The PDK used here is IHP SG13G2 with a modified .lib file: the timing, capacitance and power values were changed, while the .lef, .gds and wire RC files are unchanged. All results below are for the modified .lib, and differ from what the original PDK gives.

===== src/rtl/axi_arw_merger.sv =====
// Merges the AXI4 AW and AR address channels into one registered ARW command channel.
// The W channel is forwarded only for bursts whose write command has already been issued.
module axi_arw_merger #(
    parameter int ADDR_WIDTH     = 32,
    parameter int ID_WIDTH       = 8,
    parameter int DATA_WIDTH     = 128,
    parameter int MAX_WR_PENDING = 4
) (
    input  logic                    axi_clk,
    input  logic                    rstn,

    input  logic                    s_aw_valid,
    output logic                    s_aw_ready,
    input  logic [ADDR_WIDTH-1:0]   s_aw_addr,
    input  logic [ID_WIDTH-1:0]     s_aw_id,
    input  logic [7:0]              s_aw_len,
    input  logic [2:0]              s_aw_size,
    input  logic [1:0]              s_aw_burst,
    input  logic [1:0]              s_aw_lock,

    input  logic                    s_ar_valid,
    output logic                    s_ar_ready,
    input  logic [ADDR_WIDTH-1:0]   s_ar_addr,
    input  logic [ID_WIDTH-1:0]     s_ar_id,
    input  logic [7:0]              s_ar_len,
    input  logic [2:0]              s_ar_size,
    input  logic [1:0]              s_ar_burst,
    input  logic [1:0]              s_ar_lock,

    input  logic                    s_w_valid,
    output logic                    s_w_ready,
    input  logic [ID_WIDTH-1:0]     s_w_id,
    input  logic [DATA_WIDTH-1:0]   s_w_data,
    input  logic [DATA_WIDTH/8-1:0] s_w_strb,
    input  logic                    s_w_last,

    output logic                    m_arw_valid,
    input  logic                    m_arw_ready,
    output logic [ADDR_WIDTH-1:0]   m_arw_addr,
    output logic [ID_WIDTH-1:0]     m_arw_id,
    output logic [7:0]              m_arw_len,
    output logic [2:0]              m_arw_size,
    output logic [1:0]              m_arw_burst,
    output logic [1:0]              m_arw_lock,
    output logic                    m_arw_write,

    output logic                    m_w_valid,
    input  logic                    m_w_ready,
    output logic [ID_WIDTH-1:0]     m_w_id,
    output logic [DATA_WIDTH-1:0]   m_w_data,
    output logic [DATA_WIDTH/8-1:0] m_w_strb,
    output logic                    m_w_last,

    output logic [3:0]              wr_pending
);

    // Handshakes: a transfer happens on a rising clock edge where valid && ready.
    typedef enum logic {
        GRANT_READ  = 1'b0,
        GRANT_WRITE = 1'b1
    } grant_t;

    grant_t last_grant;
    logic   load_en;
    logic   wr_ok;
    logic   grant_w;
    logic   grant_r;
    logic   aw_acc;
    logic   ar_acc;
    logic   w_done;
    logic   gate;

    assign load_en = !m_arw_valid || m_arw_ready;
    assign wr_ok   = s_aw_valid && (wr_pending < 4'(MAX_WR_PENDING));

    always_comb begin
        grant_w = 1'b0;
        grant_r = 1'b0;
        if (wr_ok && s_ar_valid) begin
            if (last_grant == GRANT_READ) grant_w = 1'b1;
            else                          grant_r = 1'b1;
        end else if (wr_ok) begin
            grant_w = 1'b1;
        end else if (s_ar_valid) begin
            grant_r = 1'b1;
        end
    end

    // Readies are forced low while reset is held, even though load_en is 1 then.
    assign s_aw_ready = rstn && load_en && grant_w;
    assign s_ar_ready = rstn && load_en && grant_r;
    assign aw_acc     = s_aw_valid && s_aw_ready;
    assign ar_acc     = s_ar_valid && s_ar_ready;

    always_ff @(posedge axi_clk or negedge rstn) begin
        if (!rstn) begin
            m_arw_valid <= 1'b0;
            m_arw_addr  <= '0;
            m_arw_id    <= '0;
            m_arw_len   <= '0;
            m_arw_size  <= '0;
            m_arw_burst <= '0;
            m_arw_lock  <= '0;
            m_arw_write <= 1'b0;
            last_grant  <= GRANT_READ;
        end else if (load_en) begin
            m_arw_valid <= aw_acc || ar_acc;
            if (aw_acc) begin
                m_arw_addr  <= s_aw_addr;
                m_arw_id    <= s_aw_id;
                m_arw_len   <= s_aw_len;
                m_arw_size  <= s_aw_size;
                m_arw_burst <= s_aw_burst;
                m_arw_lock  <= s_aw_lock;
                m_arw_write <= 1'b1;
                last_grant  <= GRANT_WRITE;
            end else if (ar_acc) begin
                m_arw_addr  <= s_ar_addr;
                m_arw_id    <= s_ar_id;
                m_arw_len   <= s_ar_len;
                m_arw_size  <= s_ar_size;
                m_arw_burst <= s_ar_burst;
                m_arw_lock  <= s_ar_lock;
                m_arw_write <= 1'b0;
                last_grant  <= GRANT_READ;
            end
        end
    end

    // W beats flow only while at least one issued write still owes its last beat.
    assign gate      = (wr_pending != 4'd0);
    assign m_w_valid = s_w_valid && gate;
    assign s_w_ready = m_w_ready && gate;
    assign m_w_id    = s_w_id;
    assign m_w_data  = s_w_data;
    assign m_w_strb  = s_w_strb;
    assign m_w_last  = s_w_last;
    assign w_done    = m_w_valid && m_w_ready && m_w_last;

    // Cannot wrap: increments are blocked at the limit, decrements need gate.
    always_ff @(posedge axi_clk or negedge rstn) begin
        if (!rstn) begin
            wr_pending <= 4'd0;
        end else if (aw_acc && !w_done) begin
            wr_pending <= wr_pending + 4'd1;
        end else if (w_done && !aw_acc) begin
            wr_pending <= wr_pending - 4'd1;
        end
    end

endmodule


===== config.mk =====
export PLATFORM = ihp-sg13g2
export DESIGN_NAME = axi_arw_merger
export DESIGN_NICKNAME = d
export VERILOG_FILES = /design/src/rtl/axi_arw_merger.sv
export SDC_FILE = /design/constraint.sdc
export NUM_CORES = 1
export LEC_CHECK = 0
export ABC_CLOCK_PERIOD_IN_PS = 800
export BUFFER_PORTS_ARGS = -buffer_cell sg13g2_buf_2
export CORE_MARGIN = 20
export CORE_UTILIZATION = 36
export CTS_BUF_LIST = sg13g2_buf_16
export CTS_CLUSTER_SIZE = 7
export DETAILED_ROUTE_END_ITERATION = 8
export HOLD_SLACK_MARGIN = 0.12
export LIB_FILES = /design/modified/sg13g2_stdcell_typ_1p20V_25C.lib
export PLACE_DENSITY = 0.8
export SLEW_MARGIN = 20
export SYNTH_ARGS = -nofsm -noshare
export SYNTH_HDL_FRONTEND = slang
export SYNTH_SLANG_ARGS = --single-unit

===== constraint.sdc =====
create_clock -name axi_clk -period 0.8 [get_ports axi_clk]
set_clock_uncertainty 0.1 [all_clocks]
set_input_delay 0.12 -clock axi_clk [delete_from_list [all_inputs] [get_ports axi_clk]]
set_output_delay 0.12 -clock axi_clk [all_outputs]
set_load 0.005 [all_outputs]

===== ihp-sg13g2_excerpts/config.mk =====
# Some lines of ihp-sg13g2/config.mk
# A value set with ?= is a default, which the design's own settings replace.
export DONT_USE_CELLS += \
sg13g2_lgcp_1 \
sg13g2_sighold \
sg13g2_slgcp_1 \
sg13g2_dfrbp_2
export CORE_MARGIN ?= 17.5
export PLACE_DENSITY ?= 0.65
export MIN_ROUTING_LAYER    ?= Metal2
export MAX_ROUTING_LAYER    ?= Metal5

===== ihp-sg13g2_excerpts/tech.lef =====
# Some lines of ihp-sg13g2/lef/sg13g2_tech.lef
LAYER Metal1
  TYPE ROUTING ;
  DIRECTION HORIZONTAL ;
  PITCH 0.42 ;
  WIDTH 0.16 ;
END Metal1
LAYER Metal2
  TYPE ROUTING ;
  DIRECTION VERTICAL ;
  PITCH 0.48 ;
  WIDTH 0.20 ;
END Metal2
LAYER Metal3
  TYPE ROUTING ;
  DIRECTION HORIZONTAL ;
  PITCH 0.42 ;
  WIDTH 0.20 ;
END Metal3
LAYER Metal4
  TYPE ROUTING ;
  DIRECTION VERTICAL ;
  PITCH 0.48 ;
  WIDTH 0.20 ;
END Metal4
LAYER Metal5
  TYPE ROUTING ;
  DIRECTION HORIZONTAL ;
  PITCH 0.42 ;
  WIDTH 0.20 ;
END Metal5
# Some lines of ihp-sg13g2/lef/sg13g2_stdcell.lef
SITE CoreSite
  CLASS CORE ;
  SIZE 0.48 BY 3.78 ;
END CoreSite

===== ihp-sg13g2_excerpts/setRC.tcl =====
# Some lines of ihp-sg13g2/setRC.tcl
# Resistance in kohm and capacitance in pF, per um of wire. Final timing uses extracted values instead.
set_layer_rc -layer Metal2 -resistance 2.53519E-03 -capacitance 1.69121E-04
set_layer_rc -layer Metal3 -resistance 1.54329E-03 -capacitance 1.82832E-04
set_layer_rc -layer Metal4 -resistance 6.31424E-04 -capacitance 1.66454E-04
set_layer_rc -layer Metal5 -resistance 6.84051E-04 -capacitance 8.57431E-05
set_wire_rc -signal -resistance 2.07259E-03 -capacitance 1.73072E-04
set_wire_rc -clock -resistance 2.48603E-03 -capacitance 1.44812E-04

===== ihp-sg13g2_excerpts/modified/cells.lib =====
/* Modified .lib (not the original IHP SG13G2 values) */
/* An excerpt, not the whole library; the values are the modified ones that the flow read. It holds,
   for a selection of cell families, the type with the most instances after synthesis of the first
   run. Some cells of the worst setup path after synthesis of the first run are included. Some of
   that path's arcs have their delay table, with only the index points near the path's slews and
   loads. Where several tables fit an arc's edges, the slowest sets its delay; tables that set no
   delay on this path are left out. Further tables are examples, with their first few index points
   only. Everything else is left out. */
/* /design/modified/sg13g2_stdcell_typ_1p20V_25C.lib (modified) */
library (sg13g2_stdcell_typ_1p20V_25C) {
  delay_model : table_lookup;
  capacitive_load_unit (1,pf);
  leakage_power_unit : "1pW";
  time_unit : "1ns";
  voltage_unit : "1V";
  nom_voltage : 1.2;
  power_lut_template (POWER_7x7ds1) {
    variable_1 : input_transition_time;
    variable_2 : total_output_net_capacitance;
  }
  lu_table_template (TIMING_DELAY_7x7ds1) {
    variable_1 : input_net_transition;
    variable_2 : total_output_net_capacitance;
  }
  power_lut_template (passive_POWER_7x1ds1) {
    variable_1 : input_transition_time;
  }
  cell (sg13g2_a221oi_1) {
    area : 14.5152;
    cell_leakage_power : 344.126;
    pin (Y) {
      direction : "output";
      function : "!((A1*A2)+(B1*B2)+C1)";
      timing () {
        related_pin : "A1";
        timing_sense : negative_unate;
        timing_type : combinational;
        cell_rise (TIMING_DELAY_7x7ds1) {
          index_1 ("0.0186, 0.0966, 0.174");
          index_2 ("0.001, 0.0234, 0.039");
          values ( \
            "0.0587345, 0.169043, 0.244707", \
            "0.0743254, 0.18579, 0.261642", \
            "0.0851461, 0.198414, 0.274427" \
          );
        }
      }
    }
    pin (A1) {
      direction : "input";
      capacitance : 0.00299622;
      rise_capacitance : 0.00297066;
      fall_capacitance : 0.00302177;
    }
    pin (A2) {
      direction : "input";
      capacitance : 0.00303249;
      rise_capacitance : 0.00308127;
      fall_capacitance : 0.00298373;
    }
    pin (B1) {
      direction : "input";
      capacitance : 0.00295378;
      rise_capacitance : 0.00294537;
      fall_capacitance : 0.00296218;
    }
    pin (B2) {
      direction : "input";
      capacitance : 0.0030508;
      rise_capacitance : 0.0031161;
      fall_capacitance : 0.0029855;
    }
    pin (C1) {
      direction : "input";
      capacitance : 0.00288446;
      rise_capacitance : 0.0029627;
      fall_capacitance : 0.00280621;
    }
  }
  cell (sg13g2_and2_1) {
    area : 9.072;
    cell_leakage_power : 295.862;
    pin (X) {
      direction : "output";
      function : "(A*B)";
      timing () {
        related_pin : "A";
        timing_sense : positive_unate;
        timing_type : combinational;
        cell_rise (TIMING_DELAY_7x7ds1) {
          index_1 ("0.0186, 0.0966");
          index_2 ("0.001, 0.0234, 0.039");
          values ( \
            "0.0318228, 0.0648394, 0.0858168", \
            "0.0472739, 0.0807576, 0.101699" \
          );
        }
      }
    }
    pin (A) {
      direction : "input";
      capacitance : 0.00200862;
      rise_capacitance : 0.00201005;
      fall_capacitance : 0.00200718;
    }
    pin (B) {
      direction : "input";
      capacitance : 0.00200353;
      rise_capacitance : 0.00204571;
      fall_capacitance : 0.00196136;
    }
  }
  cell (sg13g2_buf_1) {
    area : 7.2576;
    cell_leakage_power : 307.784;
    pin (X) {
      direction : "output";
      function : "A";
      internal_power () {
        related_pin : "A";
        rise_power (POWER_7x7ds1) {
          index_1 ("0.0186, 0.0966");
          index_2 ("0.001, 0.0234, 0.039");
          values ( \
            "0.00577156, 0.00618566, 0.00617503", \
            "0.00549748, 0.0058369, 0.00591447" \
          );
        }
      }
    }
    pin (A) {
      direction : "input";
      capacitance : 0.00248973;
      rise_capacitance : 0.002522;
      fall_capacitance : 0.00245746;
    }
  }
  cell (sg13g2_buf_4) {
    area : 14.5152;
    pin (X) {
      direction : "output";
      function : "A";
      timing () {
        related_pin : "A";
        timing_sense : positive_unate;
        timing_type : combinational;
        cell_fall (TIMING_DELAY_7x7ds1) {
          index_1 ("0.0186, 0.0966, 0.174");
          index_2 ("0.001, 0.0936");
          values ( \
            "0.0424623, 0.0861193", \
            "0.0678947, 0.112237", \
            "0.084677, 0.130438" \
          );
        }
      }
    }
    pin (A) {
      direction : "input";
      capacitance : 0.00407237;
      rise_capacitance : 0.00424512;
      fall_capacitance : 0.00389962;
    }
  }
  cell (sg13g2_buf_8) {
    area : 23.5872;
    pin (X) {
      direction : "output";
      function : "A";
      timing () {
        related_pin : "A";
        timing_sense : positive_unate;
        timing_type : combinational;
        cell_rise (TIMING_DELAY_7x7ds1) {
          index_1 ("0.0186, 0.0966");
          index_2 ("0.001, 0.1872");
          values ( \
            "0.0379919, 0.0875235", \
            "0.0637014, 0.114033" \
          );
        }
      }
    }
    pin (A) {
      direction : "input";
      capacitance : 0.00942236;
      rise_capacitance : 0.00957974;
      fall_capacitance : 0.00926499;
    }
  }
  cell (sg13g2_dfrbpq_1) {
    area : 48.9888;
    cell_leakage_power : 1230.34;
    pin (Q) {
      direction : "output";
      function : "IQ";
      timing () {
        related_pin : "CLK";
        timing_sense : non_unate;
        timing_type : rising_edge;
        cell_rise (TIMING_DELAY_7x7ds1) {
          index_1 ("0.0186, 0.0966, 0.174");
          index_2 ("0.001, 0.0234, 0.039");
          values ( \
            "0.0875347, 0.124071, 0.148328", \
            "0.108574, 0.145433, 0.169755", \
            "0.122949, 0.15974, 0.184056" \
          );
        }
      }
    }
    pin (CLK) {
      direction : "input";
      capacitance : 0.0026312;
      rise_capacitance : 0.00282088;
      fall_capacitance : 0.00240989;
      internal_power () {
        rise_power (passive_POWER_7x1ds1) {
          index_1 ("0.0186, 0.0966, 0.174");
          values ( \
            "0.0134771, 0.0130058, 0.013038" \
          );
        }
      }
    }
    pin (D) {
      direction : "input";
      capacitance : 0.00134864;
      rise_capacitance : 0.00133905;
      fall_capacitance : 0.00135823;
    }
    pin (RESET_B) {
      direction : "input";
      capacitance : 0.00483233;
      rise_capacitance : 0.00484176;
      fall_capacitance : 0.00482446;
    }
    ff (IQ,IQN) {
      clear : "RESET_B'";
      clocked_on : "CLK";
      next_state : "D";
    }
  }
  cell (sg13g2_inv_1) {
    area : 5.4432;
    cell_leakage_power : 135.457;
    pin (Y) {
      direction : "output";
      function : "!(A)";
    }
    pin (A) {
      direction : "input";
      capacitance : 0.00229396;
      rise_capacitance : 0.00233536;
      fall_capacitance : 0.00225257;
    }
  }
  cell (sg13g2_inv_4) {
    area : 10.8864;
    pin (Y) {
      direction : "output";
      function : "!(A)";
      timing () {
        related_pin : "A";
        timing_sense : negative_unate;
        timing_type : combinational;
        cell_rise (TIMING_DELAY_7x7ds1) {
          index_1 ("0.0186, 0.0966");
          index_2 ("0.001, 0.0936, 0.156");
          values ( \
            "0.0143706, 0.0725923, 0.109922", \
            "0.0267168, 0.109069, 0.147843" \
          );
        }
      }
    }
    pin (A) {
      direction : "input";
      capacitance : 0.00897688;
      rise_capacitance : 0.00913784;
      fall_capacitance : 0.00881584;
    }
  }
  cell (sg13g2_mux2_1) {
    area : 18.144;
    cell_leakage_power : 463.117;
    pin (X) {
      direction : "output";
      function : "(!S*A0)+(S*A1)";
      timing () {
        related_pin : "A0";
        timing_sense : positive_unate;
        timing_type : combinational;
        cell_fall (TIMING_DELAY_7x7ds1) {
          index_1 ("0.0186, 0.0966, 0.174");
          index_2 ("0.001, 0.0234, 0.039");
          values ( \
            "0.0553957, 0.0978211, 0.119183", \
            "0.0734063, 0.116453, 0.137922", \
            "0.087051, 0.131391, 0.153028" \
          );
        }
      }
      timing () {
        related_pin : "S";
        timing_sense : negative_unate;
        timing_type : combinational;
        when : "(A0 * !A1)";
        cell_fall (TIMING_DELAY_7x7ds1) {
          index_1 ("0.0186, 0.0966");
          index_2 ("0.001, 0.0234");
          values ( \
            "0.079006, 0.11667", \
            "0.0980354, 0.135658" \
          );
        }
      }
      internal_power () {
        related_pin : "S";
        rise_power (POWER_7x7ds1) {
          index_1 ("0.0186, 0.0966");
          index_2 ("0.001, 0.0234, 0.039");
          values ( \
            "0.0127982, 0.0133349, 0.0133737", \
            "0.0126695, 0.0131789, 0.0132612" \
          );
        }
      }
    }
    pin (A0) {
      direction : "input";
      capacitance : 0.00222444;
      rise_capacitance : 0.00225841;
      fall_capacitance : 0.00219046;
    }
    pin (A1) {
      direction : "input";
      capacitance : 0.00230769;
      rise_capacitance : 0.00234152;
      fall_capacitance : 0.00227386;
    }
    pin (S) {
      direction : "input";
      capacitance : 0.00404025;
      rise_capacitance : 0.00407727;
      fall_capacitance : 0.00400322;
    }
  }
  cell (sg13g2_nand2_1) {
    area : 7.2576;
    cell_leakage_power : 222.613;
    pin (Y) {
      direction : "output";
      function : "!(A*B)";
    }
    pin (A) {
      direction : "input";
      capacitance : 0.00259734;
      rise_capacitance : 0.00263488;
      fall_capacitance : 0.0025598;
    }
    pin (B) {
      direction : "input";
      capacitance : 0.00268031;
      rise_capacitance : 0.00278643;
      fall_capacitance : 0.00257418;
    }
  }
  cell (sg13g2_nand2b_2) {
    area : 14.5152;
    pin (Y) {
      direction : "output";
      function : "!(!A_N*B)";
      timing () {
        related_pin : "A_N";
        timing_sense : positive_unate;
        timing_type : combinational;
        cell_rise (TIMING_DELAY_7x7ds1) {
          index_1 ("0.0186, 0.0966");
          index_2 ("0.001, 0.0468");
          values ( \
            "0.0366662, 0.0735642", \
            "0.0579496, 0.0951869" \
          );
        }
      }
    }
    pin (A_N) {
      direction : "input";
      capacitance : 0.00197971;
      rise_capacitance : 0.00200888;
      fall_capacitance : 0.00195055;
    }
    pin (B) {
      direction : "input";
      capacitance : 0.00505409;
      rise_capacitance : 0.00513754;
      fall_capacitance : 0.00497065;
    }
  }
  cell (sg13g2_nand4_1) {
    area : 10.8864;
    pin (Y) {
      direction : "output";
      function : "!(A*B*C*D)";
      timing () {
        related_pin : "B";
        timing_sense : negative_unate;
        timing_type : combinational;
        cell_fall (TIMING_DELAY_7x7ds1) {
          index_1 ("0.0186, 0.0966");
          index_2 ("0.001, 0.0234, 0.039");
          values ( \
            "0.0384605, 0.134567, 0.200627", \
            "0.0524364, 0.151862, 0.218246" \
          );
        }
      }
    }
    pin (A) {
      direction : "input";
      capacitance : 0.00258393;
      rise_capacitance : 0.00261222;
      fall_capacitance : 0.00255562;
    }
    pin (B) {
      direction : "input";
      capacitance : 0.00270931;
      rise_capacitance : 0.00279628;
      fall_capacitance : 0.00262232;
    }
    pin (C) {
      direction : "input";
      capacitance : 0.00272616;
      rise_capacitance : 0.00282458;
      fall_capacitance : 0.00262775;
    }
    pin (D) {
      direction : "input";
      capacitance : 0.00269941;
      rise_capacitance : 0.00280914;
      fall_capacitance : 0.00258968;
    }
  }
  cell (sg13g2_nor2_1) {
    area : 7.2576;
    cell_leakage_power : 106.971;
    pin (Y) {
      direction : "output";
      function : "!(A+B)";
      timing () {
        related_pin : "A";
        timing_sense : negative_unate;
        timing_type : combinational;
        cell_rise (TIMING_DELAY_7x7ds1) {
          index_1 ("0.0186, 0.0966");
          index_2 ("0.001, 0.0234, 0.039");
          values ( \
            "0.0364947, 0.150438, 0.228546", \
            "0.0570812, 0.177515, 0.255885" \
          );
        }
      }
    }
    pin (A) {
      direction : "input";
      capacitance : 0.00288865;
      rise_capacitance : 0.00286157;
      fall_capacitance : 0.00291572;
    }
    pin (B) {
      direction : "input";
      capacitance : 0.00277311;
      rise_capacitance : 0.00284313;
      fall_capacitance : 0.00270307;
    }
  }
  cell (sg13g2_o21ai_1) {
    area : 9.072;
    cell_leakage_power : 196.292;
    pin (Y) {
      direction : "output";
      function : "!((A1+A2)*B1)";
      timing () {
        related_pin : "A1";
        timing_sense : negative_unate;
        timing_type : combinational;
        cell_rise (TIMING_DELAY_7x7ds1) {
          index_1 ("0.0186, 0.0966, 0.174");
          index_2 ("0.001, 0.0234");
          values ( \
            "0.0421101, 0.140885", \
            "0.0600694, 0.1613", \
            "0.0717469, 0.178772" \
          );
        }
      }
    }
    pin (A1) {
      direction : "input";
      capacitance : 0.0030344;
      rise_capacitance : 0.00311776;
      fall_capacitance : 0.00295103;
    }
    pin (A2) {
      direction : "input";
      capacitance : 0.00300654;
      rise_capacitance : 0.00317479;
      fall_capacitance : 0.00283829;
    }
    pin (B1) {
      direction : "input";
      capacitance : 0.00288867;
      rise_capacitance : 0.00296966;
      fall_capacitance : 0.00280768;
    }
  }
  cell (sg13g2_or2_2) {
    area : 10.8864;
    cell_leakage_power : 275.715;
    pin (X) {
      direction : "output";
      function : "(A+B)";
      timing () {
        related_pin : "A";
        timing_sense : positive_unate;
        timing_type : combinational;
        cell_rise (TIMING_DELAY_7x7ds1) {
          index_1 ("0.0186, 0.0966, 0.174");
          index_2 ("0.001, 0.0468, 0.078");
          values ( \
            "0.0605854, 0.12575, 0.165475", \
            "0.098391, 0.164255, 0.203965", \
            "0.124217, 0.192031, 0.231675" \
          );
        }
      }
    }
    pin (A) {
      direction : "input";
      capacitance : 0.00208768;
      rise_capacitance : 0.00207771;
      fall_capacitance : 0.00209765;
    }
    pin (B) {
      direction : "input";
      capacitance : 0.00194109;
      rise_capacitance : 0.00198563;
      fall_capacitance : 0.00189654;
    }
  }
  cell (sg13g2_xnor2_1) {
    area : 14.5152;
    cell_leakage_power : 329.156;
    pin (Y) {
      direction : "output";
      function : "!(A^B)";
      timing () {
        related_pin : "A";
        timing_sense : non_unate;
        timing_type : combinational;
        cell_rise (TIMING_DELAY_7x7ds1) {
          index_1 ("0.0186, 0.0966, 0.174");
          index_2 ("0.001, 0.0234, 0.039");
          values ( \
            "0.041885, 0.14354, 0.212787", \
            "0.0630921, 0.168309, 0.237837", \
            "0.0762663, 0.189703, 0.259831" \
          );
        }
      }
    }
    pin (A) {
      direction : "input";
      capacitance : 0.00449743;
      rise_capacitance : 0.00452398;
      fall_capacitance : 0.00447088;
    }
    pin (B) {
      direction : "input";
      capacitance : 0.00407065;
      rise_capacitance : 0.00408769;
      fall_capacitance : 0.00405361;
    }
  }
}

Results with the modified .lib:
# Use of the excerpt's cells after synthesis of the first run
[synth_cells_by_type] lib_cell="buf_1" count=159 area_um2=1154.0
[synth_cells_by_type] lib_cell="mux2_1" count=66 area_um2=1197.5
[synth_cells_by_type] lib_cell="dfrbpq_1" count=61 area_um2=2988.3
[synth_cells_by_type] lib_cell="inv_1" count=46 area_um2=250.4
[synth_cells_by_type] lib_cell="nor2_1" count=23 area_um2=166.9
[synth_cells_by_type] lib_cell="a221oi_1" count=22 area_um2=319.3
[synth_cells_by_type] lib_cell="and2_1" count=5 area_um2=45.4
[synth_cells_by_type] lib_cell="o21ai_1" count=5 area_um2=45.4
[synth_cells_by_type] lib_cell="nand2_1" count=5 area_um2=36.3
[synth_cells_by_type] lib_cell="nand4_1" count=4 area_um2=43.5
[synth_cells_by_type] lib_cell="buf_8" count=3 area_um2=70.8
[synth_cells_by_type] lib_cell="buf_4" count=2 area_um2=29.0
[synth_cells_by_type] lib_cell="xnor2_1" count=2 area_um2=29.0
[synth_cells_by_type] lib_cell="nand2b_2" count=1 area_um2=14.5
[synth_cells_by_type] lib_cell="inv_4" count=1 area_um2=10.9
[synth_cells_by_type] lib_cell="or2_2" count=1 area_um2=10.9
[synth_cells_by_type] lib_cell="types not in the excerpt (8)" count=16 area_um2=165.1
[synth_cells_by_type] lib_cell="total" count=422 area_um2=6577.2

# Cell delays on the worst setup path before layout of the first run
# Ideal clock, no wire load.
[synth_launch] kind="in2reg" input_arrival_ns=0.1200
[synth_path_arcs] lib_cell="nand2b_2" pins="A_N to Y" edge_in_out="rise to rise" input_transition_ns=0.0000 load_pF=0.0103 arc_delay_ns=0.0390 t_out_ns=0.1590
[synth_path_arcs] lib_cell="nand4_1" pins="B to Y" edge_in_out="rise to fall" input_transition_ns=0.0206 load_pF=0.0039 arc_delay_ns=0.0513 t_out_ns=0.2103
[synth_path_arcs] lib_cell="buf_4" pins="A to X" edge_in_out="fall to fall" input_transition_ns=0.0451 load_pF=0.0248 arc_delay_ns=0.0624 t_out_ns=0.2727
[synth_path_arcs] lib_cell="inv_4" pins="A to Y" edge_in_out="fall to rise" input_transition_ns=0.0234 load_pF=0.0125 arc_delay_ns=0.0226 t_out_ns=0.2952
[synth_path_arcs] lib_cell="buf_8" pins="A to X" edge_in_out="rise to rise" input_transition_ns=0.0183 load_pF=0.0522 arc_delay_ns=0.0515 t_out_ns=0.3468
[synth_path_arcs] lib_cell="buf_8" pins="A to X" edge_in_out="rise to rise" input_transition_ns=0.0266 load_pF=0.0408 arc_delay_ns=0.0512 t_out_ns=0.3980
[synth_path_arcs] lib_cell="mux2_1" pins="S to X" edge_in_out="rise to fall" input_transition_ns=0.0231 load_pF=0.0022 arc_delay_ns=0.0821 t_out_ns=0.4801
[synth_path_arcs] lib_cell="mux2_1" pins="A0 to X" edge_in_out="fall to fall" input_transition_ns=0.0185 load_pF=0.0014 arc_delay_ns=0.0561 t_out_ns=0.5362
[synth_capture] arrival_ns=0.5362 required_ns=0.6346 path_slack_ns=0.0984

Results with the modified .lib:
==> run summary, run 1 <==
Root Driver - buf_16
Gate Count Post-Synth - 422
Site row count - 35
Share of cells above drive strength 1 - 34.9%
N_diodes - 0
Max-fanout violation count - 1
Area grow syn2layout - 72.2%
Crit path max fanout - 7
Biggest area consumer among synthesized cells - dfrbpq_1
Chip width - 175 um
Post-route total power - 0.0161 W
Max rail drop VDD - 9.10 mV
Max Buffers Root-to-Sink - 2
Initial antenna violation count - 0
Area share of the largest cell type after synthesis - 45.4%
CTS Sinks - 61
Reg clk slew, reported paths - 0.02 ns
CTS buffer count - 17
Post-route minimum period - 0.906 ns
Status - complete, but fails checks
Register area share after synthesis - 45.4%
Syn Std Cell Area - 0.00658 sq mm
Total I/O pin count - 488
Clk Latency, worst-skew pair - 0.14 ns
Syn nets - 692
Worst Setup Slack, final - -0.106 ns
Nets - 963
Slew margin rel. - 92.7%
Finished Layout Cells - 694
Global-route wire length before repair - 42200 um
Required @ worst endpoint - 0.78 ns
# DRC - 0
Post-synth top cells - buf_1 (159), mux2_1 (66), dfrbpq_1 (61), inv_1 (46), nor2_1 (23)
Family with the most delay on the worst path - buffers and inverters
Critical path's slowest cell - mux2_1
Post-synthesis cell type count - 24
Post-synthesis register bit count - 61
Primary FF master, synth - dfrbpq_1
H-tree levels - 4
Antenna Nets Post-Route - 0
Layout Utilization - 63.5%
RSZ-0062 raised after global routing - true
Startpoint types - register
Die area - 0.0307 sq mm
Final Max Tran Viols - 0
WL final - 38700 um
Largest net degree at the start of global routing - 17
Gr usage total - 13.4%
CTS tree - done
Tap cells - 0
Crit path arrival time - 0.88 ns
CP cell instances - nor2_2 -> nand4_1 -> buf_4 -> inv_8 -> buf_16 -> buf_1 -> buf_1 -> mux2_1 -> mux2_1
Worst Hold Class - reg -> reg
Failing checks - max-fanout violations, negative setup slack
Critical path class - reg -> reg
Hold Violations, Final - 0
Pre-CTS setup slack - -0.0251 ns
Core ar. - 0.0178 sq mm
Via Count - 4935
Final GP Congestion - 0.696
DR WL/cell - 55.7 um
CP peak stage delay - 0.12 ns
Placed cells - 483
Count leader, synth - buf_1
Top post-synthesis cells by area - dfrbpq_1 (45%), mux2_1 (18%), buf_1 (18%)
First-pass detailed-route iteration total - 5
LEAKAGE - 1150 nW
Starting Density - 36.9%
Die H - 175 um
Avg Cell Area, Syn - 15.6 sq um
Fmax - 1100 MHz
PD cells - 1420 mW/mm^2
DP HPWL - 20600 um
Warnings, synthesis - 1
Max Cap Violations - 0
Final Cycle Share - 113%
CP Capture Type - register
IO buf count - 183
Iter 0 DRT Violations - 614
Buffers plus inverters on the worst setup path - 5
Vias/cell - 7.11
Final setup violation count - 51
GRT overflow - 0
Vias in the first global route - 3926
Least-Margin Pin Slew - 0.184 ns
-- layout by cell type (no fill, tap or decap), types with 2 or more instances in the layout --
cell | synthesis | final
buf_4 | 2 | 4
o21ai_1 | 5 | 5
a221oi_1 | 22 | 22
inv_1 | 46 | 49
dfrbpq_2 | 0 | 2
dlygate4sd3_1 | 0 | 170
nand3_1 | 4 | 4
buf_1 | 159 | 42
mux2_1 | 66 | 66
buf_16 | 0 | 20
nand2_1 | 5 | 5
xnor2_1 | 2 | 2
and2_1 | 5 | 5
dfrbpq_1 | 61 | 59
nor2_2 | 2 | 10
nor2_1 | 23 | 15
nand4_1 | 4 | 4
buf_2 | 4 | 193
buf_8 | 3 | 7
-- power breakdown --
group	switching (W)	internal (W)	total, W
Sequential	0.000476	0.00656	0.00703
Clock	0.00131	0.00312	0.00443
Combinational	0.00176	0.00284	0.00460
Total	0.00354	0.0125	0.0161
-- registers in the layout, indices dropped and copies added, names as in the netlist --
signal,cells
last_grant,1
m_arw_addr,32
m_arw_burst,2
m_arw_id,8
m_arw_len,8
m_arw_lock,2
m_arw_size,3
m_arw_valid,1
wr_pending,4
-- metal layers --
| metal | global-route usage [%] | vias to the layer above | part of all wire [%] | routed length (um) |
|---|---|---|---|---|
| Metal3 | 15.2 | 611 | 36 | 13800 |
| Metal5 | 0 | - | 0.17 | 64 |
| Metal1 | - | 1824 | - | - |
| Metal2 | 38.1 | 2488 | 48 | 18700 |
| Metal4 | 3.51 | 12 | 16 | 6080 |
-- per-stage QoR --
step	setup TNS, ns	hold WS [ns]	cell area (sq um)
after floorplan	0	0.0493	6580
after global placement	0	0.0635	7380
after detailed placement	-0.142	0.0655	7380
after CTS	0	0.0249	9880
after global routing	-2.27	0.132	11300
final	-1.72	0.118	11300
-- path summary, 6_finish.rpt --
check	cells after the start	slack, ns	start	end
setup / recovery	9	-0.11	wr_pending[3]	m_arw_addr[19]
hold / removal	1	0.12	m_arw_addr[2]	m_arw_addr[2]
setup reg to reg	9	-0.11	wr_pending[3]	m_arw_addr[19]
hold reg to reg	1	0.12	m_arw_addr[2]	m_arw_addr[2]
max in group asynchronous	4	0.06	rstn	m_arw_addr[17]
min in group asynchronous	3	0.24	rstn	m_arw_addr[15]
-- kinds of logic after synthesis --
kind of cell / share of synthesized area, %
AO/OA/AOI/OAI: 5.68
buffers and inverters: 23.6
XOR/XNOR: 0.441
multiplexers: 18.2
AND/OR/NAND/NOR: 6.65
flip-flops: 45.4
-- cell type report --
cell class              count  area (sq um)
clock buffers              17           771
clock inverters             3          16.3
flip-flops and latches     61          2990
inverters                  47           269
multi-input cells         146          2080
fillers                   656          6520
repair buffers            420          5210
-- worst register-to-register path: stages, from the launching register on --
cell and delay [ns]:
dfrbpq_2 0.11, nor2_2 0.07, nand4_1 0.08, buf_4 0.08, inv_8 0.03, buf_16 0.05
buf_1 0.06, buf_1 0.09, mux2_1 0.12, mux2_1 0.07
-- what timing repair did --
item                                    in CTS  in global routing
hold buffers                               102                 69
endpoints found under the setup margin       4                 38
setup buffers                                3                 17
resized for setup                            4                 26
pin swaps                                    2                  6
endpoints found under the hold margin       61                 56
No activity file was read; power rests on OpenSTA's default activity.
==> run 2: changes to the inputs <==
--- a/config.mk
+++ b/config.mk
@@ -5,16 +5,17 @@
 export SDC_FILE = /design/constraint.sdc
 export NUM_CORES = 1
 export LEC_CHECK = 0
+export ABC_AREA = 1
 export ABC_CLOCK_PERIOD_IN_PS = 800
 export BUFFER_PORTS_ARGS = -buffer_cell sg13g2_buf_2
 export CORE_MARGIN = 20
-export CORE_UTILIZATION = 36
+export CORE_UTILIZATION = 37
 export CTS_BUF_LIST = sg13g2_buf_16
 export CTS_CLUSTER_SIZE = 7
 export DETAILED_ROUTE_END_ITERATION = 8
 export HOLD_SLACK_MARGIN = 0.12
 export LIB_FILES = /design/modified/sg13g2_stdcell_typ_1p20V_25C.lib
-export PLACE_DENSITY = 0.8
+export PLACE_DENSITY = 0.81
 export SLEW_MARGIN = 20
 export SYNTH_ARGS = -nofsm -noshare
 export SYNTH_HDL_FRONTEND = slang
==> constraint.sdc (replaced) <==
create_clock -name axi_clk -period 0.8 [get_ports axi_clk]
set_clock_uncertainty 0.1 [all_clocks]
set_input_delay 0.16 -clock axi_clk [delete_from_list [all_inputs] [get_ports axi_clk]]
set_output_delay 0.16 -clock axi_clk [all_outputs]
set_load 0.005 [all_outputs]
Results with the modified .lib:
==> run 2 against run 1 <==
Effect of this change:
- the flow still finishes with violations (max-fanout violations, negative setup slack)
- fmax rose by 13%
- register-to-register slack improved by 0.10 ns
- die area about the same
- first-iteration DRC count down 57%
- critical path depth shrank 1
- largest cell class unchanged
- largest power group unchanged
- highest routed layer unchanged
==> run summary, run 2 <==
Reg clk slew, reported paths - 0.02 ns
Fmax - 1250 MHz
First-pass detailed-route iteration total - 4
Area share of the largest cell type after synthesis - 44.2%
Gate Count Post-Synth - 504
Post-synthesis register bit count - 61
Crit path arrival time - 0.77 ns
Metal3 wire length - 9220 um
Global-route wire length before repair - 32700 um
Starting Density - 37.9%
Post-synthesis cell type count - 19
Largest net degree at the start of global routing - 17
CTS Sinks - 61
Post-synth top cells - buf_1 (155), a21oi_1 (110), and2_1 (61), dfrbpq_1 (61), nor2_1 (56)
Final Cell Area - 0.0117 sq mm
Worst Setup Slack, final - -0.00238 ns
Total I/O pin count - 488
Gr usage total - 9.74%
CP peak stage delay - 0.10 ns
Placed cells - 569
Biggest area consumer among synthesized cells - dfrbpq_1
Share of cells above drive strength 1 - 36.5%
CP Capture Type - register
Max Cap Violations - 0
Least-Margin Pin Slew - 0.164 ns
CTS buffer count - 17
Family with the most delay on the worst path - buffers and inverters
Syn Std Cell Area - 0.00676 sq mm
Final setup violation count - 1
N_diodes - 0
Final-layout fill cell count - 777
Die H - 175 um
Placed inst area - 0.00754 sq mm
IO buf count - 183
Final GP Congestion - 0.587
Antenna Nets Post-Route - 0
Post-route total power - 0.0171 W
Primary FF master, synth - dfrbpq_1
WL final - 26300 um
Required @ worst endpoint - 0.77 ns
PD cells - 1470 mW/mm^2
Layout Utilization - 65.5%
Root Driver - buf_16
Area grow syn2layout - 72.9%
RSZ-0062 raised after global routing - true
Finished Layout Cells - 772
Vias in the first global route - 4186
Iter 0 DRT Violations - 262
Max rail drop VDD - 18.0 mV
Site row count - 35
Chip width - 175 um
DR WL/cell - 34.1 um
Metal2 Wirelength - 14300 um
Max Buffers Root-to-Sink - 2
# DRC - 0
Initial antenna violation count - 0
Status - complete, but fails checks
DR WL Metal4 - 2770 um
Top post-synthesis cells by area - dfrbpq_1 (44%), buf_1 (17%), a21oi_1 (15%)
DP HPWL - 15000 um
Worst hold slack - 0.119 ns
Vias/cell - 6.03
Max-fanout violation count - 1
CTS tree - done
H-tree levels - 4
Register area share after synthesis - 44.2%
Post-route minimum period - 0.802 ns
Biggest regs - m_arw_addr: 32 flops, m_arw_id: 8 flops, m_arw_len: 8 flops
Hold Violations, Final - 0
Warnings, synthesis - 1
Die area - 0.0307 sq mm
Buffers plus inverters on the worst setup path - 3
Critical path class - reg -> reg
CP cell instances - nor2_2 -> nand3_1 -> nor2_2 -> buf_8 -> buf_2 -> buf_4 -> a21oi_1 -> a21oi_1
Count leader, synth - buf_1
Avg Cell Area, Syn - 13.4 sq um
Via Count - 4652
Syn nets - 774
Most common cell after layout, fill and taps aside - buf_2
Core ar. - 0.0178 sq mm
Slew margin rel. - 93.4%
Max FFs per register - 32
Startpoint types - register
Commonest cells after routing, fill and taps aside - buf_2 (192), dlygate4sd3_1 (172), a21oi_1 (82)
Nets - 1041
Tap cells - 0
GRT overflow - 0
Clk Latency, worst-skew pair - 0.13 ns
Final Cycle Share - 100%
Crit path max fanout - 8
Failing checks - max-fanout violations, negative setup slack
Critical path's slowest cell - dfrbpq_2
Worst Hold Class - in -> reg
Final Max Tran Viols - 0
LEAKAGE - 1100 nW
Most flops, register - m_arw_addr
## run 2: final timing paths
path                                 endpoint  slack [ns]           from  cells after the start
worst max-delay path            m_arw_lock[1]      -0.002  wr_pending[3]                      8
worst min-delay path               last_grant        0.12     s_ar_valid                      5
min in group asynchronous       m_arw_addr[7]        0.16           rstn                      2
worst max register to register  m_arw_lock[1]      -0.002  wr_pending[3]                      8
worst min register to register  wr_pending[3]        0.15  wr_pending[2]                      3
max in group asynchronous          last_grant        0.13           rstn                      4
## run 2: area by class of cell
type                    instances  area (sq um)  area share [%]
clock buffers                  17           771            6.60
repair buffers                425          5440            46.6
clock inverters                 3          16.3           0.140
multi-input cells             257          2410            20.7
flip-flops and latches         61          2990            25.6
inverters                       9          50.8           0.435
## run 2: routing by layer
| metal | share of wire (%) | up-vias | GRT usage (%) |
|---|---|---|---|
| Metal1 | - | 2067 | - |
| Metal3 | 35 | 339 | 12.3 |
| Metal5 | 0.0038 | - | 0 |
| Metal2 | 54 | 2244 | 26.4 |
| Metal4 | 11 | 2 | 2.24 |
## run 2: per-stage QoR
stage	TNS [ns]	setup WS (ns)
2_1_floorplan	0	0.107
6_report	-0.00238	-0.00238
4_1_cts	-0.0161	-0.0126
3_5_place_dp	-3.65	-0.0892
3_3_place_gp	-2.57	-0.0724
5_1_grt	-2.13	-0.0651
## run 2: timing repair
action	4_1_cts	5_1_grt
resized for setup	4	70
hold buffers	119	53
setup endpoints to repair	3	61
hold endpoints to repair	60	53
setup buffers	4	7
pin swaps	3	14
## run 2: tightest hold or removal path: cells and delay by family
family | cells | cell delay [ns]
buffers and inverters | 2 | 0.07
AOI/OAI and AO/OA | 2 | 0.08
and+or+nand+nor | 1 | 0.02
## run 2: logic make-up (layout without fill, tap and decap cells)
logic type,count (synthesis),count (layout),synth area share (%)
flip-flops,61,61,44.2
AND/OR/NAND/NOR,140,140,17.2
AO/OA/AOI/OAI,116,116,15.8
XOR/XNOR,1,1,0.215
buffers and inverters,186,454,22.6
## run 2: power by group
group	total (W)	switching, W	internal (W)
Combinational	0.00530	0.00198	0.00331
Sequential	0.00752	0.000447	0.00707
Clock	0.00432	0.00120	0.00312
==> run 3: changes to the inputs <==
--- a/config.mk
+++ b/config.mk
@@ -6,7 +6,7 @@
 export NUM_CORES = 1
 export LEC_CHECK = 0
 export ABC_AREA = 1
-export ABC_CLOCK_PERIOD_IN_PS = 800
+export ABC_CLOCK_PERIOD_IN_PS = 900
 export BUFFER_PORTS_ARGS = -buffer_cell sg13g2_buf_2
 export CORE_MARGIN = 20
 export CORE_UTILIZATION = 37
==> constraint.sdc (replaced) <==
create_clock -name axi_clk -period 0.9 [get_ports axi_clk]
set_clock_uncertainty 0.1 [all_clocks]
set_input_delay 0.18 -clock axi_clk [delete_from_list [all_inputs] [get_ports axi_clk]]
set_output_delay 0.18 -clock axi_clk [all_outputs]
set_load 0.005 [all_outputs]
Results with the modified .lib:
==> run 3 against run 2 <==
Effect of this change:
- the run ends with max-fanout violations unresolved
- first-iteration DRC count shrank 13%
- combinational power shrank 19%
- cell count shrank 2.6%
- sequential power shrank 11%
- wire length shrank 6.5%
- via count shrank 4.0%
- flip-flop and latch count is the same
- hold slack gained 0.0041 ns
- critical path type is now reg -> out
- highest routed layer unchanged
==> run summary, run 3 (synthesis results as in run 2) <==
Share of cells above drive strength 1 - 30.5%
Worst Hold Class - reg -> reg
Area occupied by multi-input gates - 0.00224 sq mm
Post-route total power - 0.0148 W
Vias in the first global route - 3958
Die area - 0.0307 sq mm
DR WL Metal4 - 2340 um
Most flops, register - m_arw_addr
First-pass detailed-route iteration total - 4
Largest net degree at the start of global routing - 17
Int Power - 0.0117 W
Max FFs per register - 32
Crit path max fanout - 8
Max rail drop VDD - 42.9 mV
Global-route wire length before repair - 31600 um
Max Cap Violations - 0
Part of the power in combinational logic - 29.0%
Area grow syn2layout - 62.5%
CP Capture Type - output pin
Site row count - 35
Critical path class - reg -> out
Least-Margin Pin Slew - 0.157 ns
CTS tree - done
Core ar. - 0.0178 sq mm
Storage cell area - 0.00299 sq mm
Starting Density - 37.9%
DP HPWL - 14700 um
Biggest regs - m_arw_addr: 32 flops, m_arw_id: 8 flops, m_arw_len: 8 flops
WL final - 24600 um
Status - complete, but fails checks
Max Buffers Root-to-Sink - 2
Finished Layout Cells - 752
Clock group share of total power - 25.9%
RSZ-0062 raised after global routing - true
Antenna Nets Post-Route - 0
Switching portion of total power - 20.8%
P_sw - 0.00308 W
PD cells - 1350 mW/mm^2
GRT overflow - 0
Post-route minimum period - 0.860 ns
N_diodes - 0
Gr usage total - 9.43%
# DRC - 0
Commonest cells after routing, fill and taps aside - buf_2 (201), dlygate4sd3_1 (170), a21oi_1 (110)
Fmax - 1160 MHz
Final-layout fill cell count - 828
Startpoint types - register
Placed cells - 561
Metal3 wire length - 8870 um
Final Max Tran Viols - 0
Max-fanout violation count - 1
Hold Violations, Final - 0
Crit path arrival time - 0.58 ns
RR Startpoint - wr_pending[2]
CTS Sinks - 61
Layout Utilization - 61.6%
Clk Latency, worst-skew pair - 0.13 ns
Slew margin rel. - 93.7%
Failing checks - max-fanout violations
Tap cells - 0
Chip width - 175 um
DR WL/cell - 32.7 um
Hold_sp - wr_pending[0]
Required @ worst endpoint - 0.62 ns
Register share of total power - 45.1%
Metal2 Wirelength - 13400 um
IO buf count - 183
Nets - 1021
Final GP Congestion - 0.577
Final setup violation count - 0
Vias/cell - 5.94
Final Cycle Share - 95.6%
CTS buffer count - 17
Die H - 175 um
Iter 0 DRT Violations - 227
H-tree levels - 4
Reg clk slew, reported paths - 0.01 ns
Root Driver - buf_16
Initial antenna violation count - 0
LEAKAGE - 1120 nW
Total I/O pin count - 488
Via Count - 4466
Most common cell after layout, fill and taps aside - buf_2
Launch point of the critical path - wr_pending[2]
[run 3: changes by cell type in the layout (fill, tap and decap cells not counted), moves of 3 or more]
cell and delta:
a21oi_1 +28, buf_2 +9, buf_8 -14, a21oi_2 -28, buf_4 -10, nor2_2 -3
nor2_1 +3
[run 3: final timing paths]
kind / cells after the start / endpoint / slack, ns
setup reg to reg: 8 / m_arw_addr[7] / 0.06
hold reg to reg: 3 / wr_pending[2] / 0.12
hold / removal: 3 / wr_pending[2] / 0.12
max in group asynchronous: 4 / last_grant / 0.19
setup / recovery: 5 / s_aw_ready / 0.04
min in group asynchronous: 2 / m_arw_addr[7] / 0.14
[run 3: power by group through the flow]
stage	Sequential, W	Combinational (W)	Clock, W
5_1_grt	0.00676	0.00463	0.00399
3_5_place_dp	0.00670	0.00247	0
4_1_cts	0.00669	0.00304	0.00386
6_report	0.00668	0.00429	0.00383
2_1_floorplan	0.00664	0.00117	0
3_3_place_gp	0.00667	0.00242	0
[run 3: worst max-delay path: stages (launching register included)]
cell and delay, ns:
dfrbpq_1 0.10, nor2_2 0.08, nand3_1 0.05, nor2_2 0.09
buf_8 0.07, buf_2 0.05
[run 3: metrics by stage]
stage	hold WS, ns	TNS [ns]	cell area [sq um]	worst slack (ns)
floorplan	0.0670	0	6760	0.167
global placement	0.0734	-0.243	7400	-0.0287
detailed placement	0.0737	-0.812	7400	-0.0541
CTS	0.0782	0	10100	0.00812
global route	0.129	-0.00262	11000	-0.00262
finish	0.123	0	11000	0.0400
[run 3: routing by layer]
metal / part of all wire [%] / track usage, %
Metal3: 36 / 12.0
Metal4: 9.5 / 1.80
Metal2: 54 / 25.8
Metal5: 0.045 / 0
[run 3: cell type report]
class | count | share of cell area [%]
multi-input cells | 257 | 20.4
clock inverters | 3 | 0.149
clock buffers | 17 | 7.02
flip-flops and latches | 61 | 27.2
inverters | 9 | 0.446
repair buffers | 405 | 44.8
[run 3: what timing repair did]
item | CTS | global route
endpoints found under the hold margin | 59 | 53
endpoints found under the setup margin | 0 | 4
gates resized for setup | 0 | 4
setup buffers | 0 | 1
hold buffers | 117 | 53
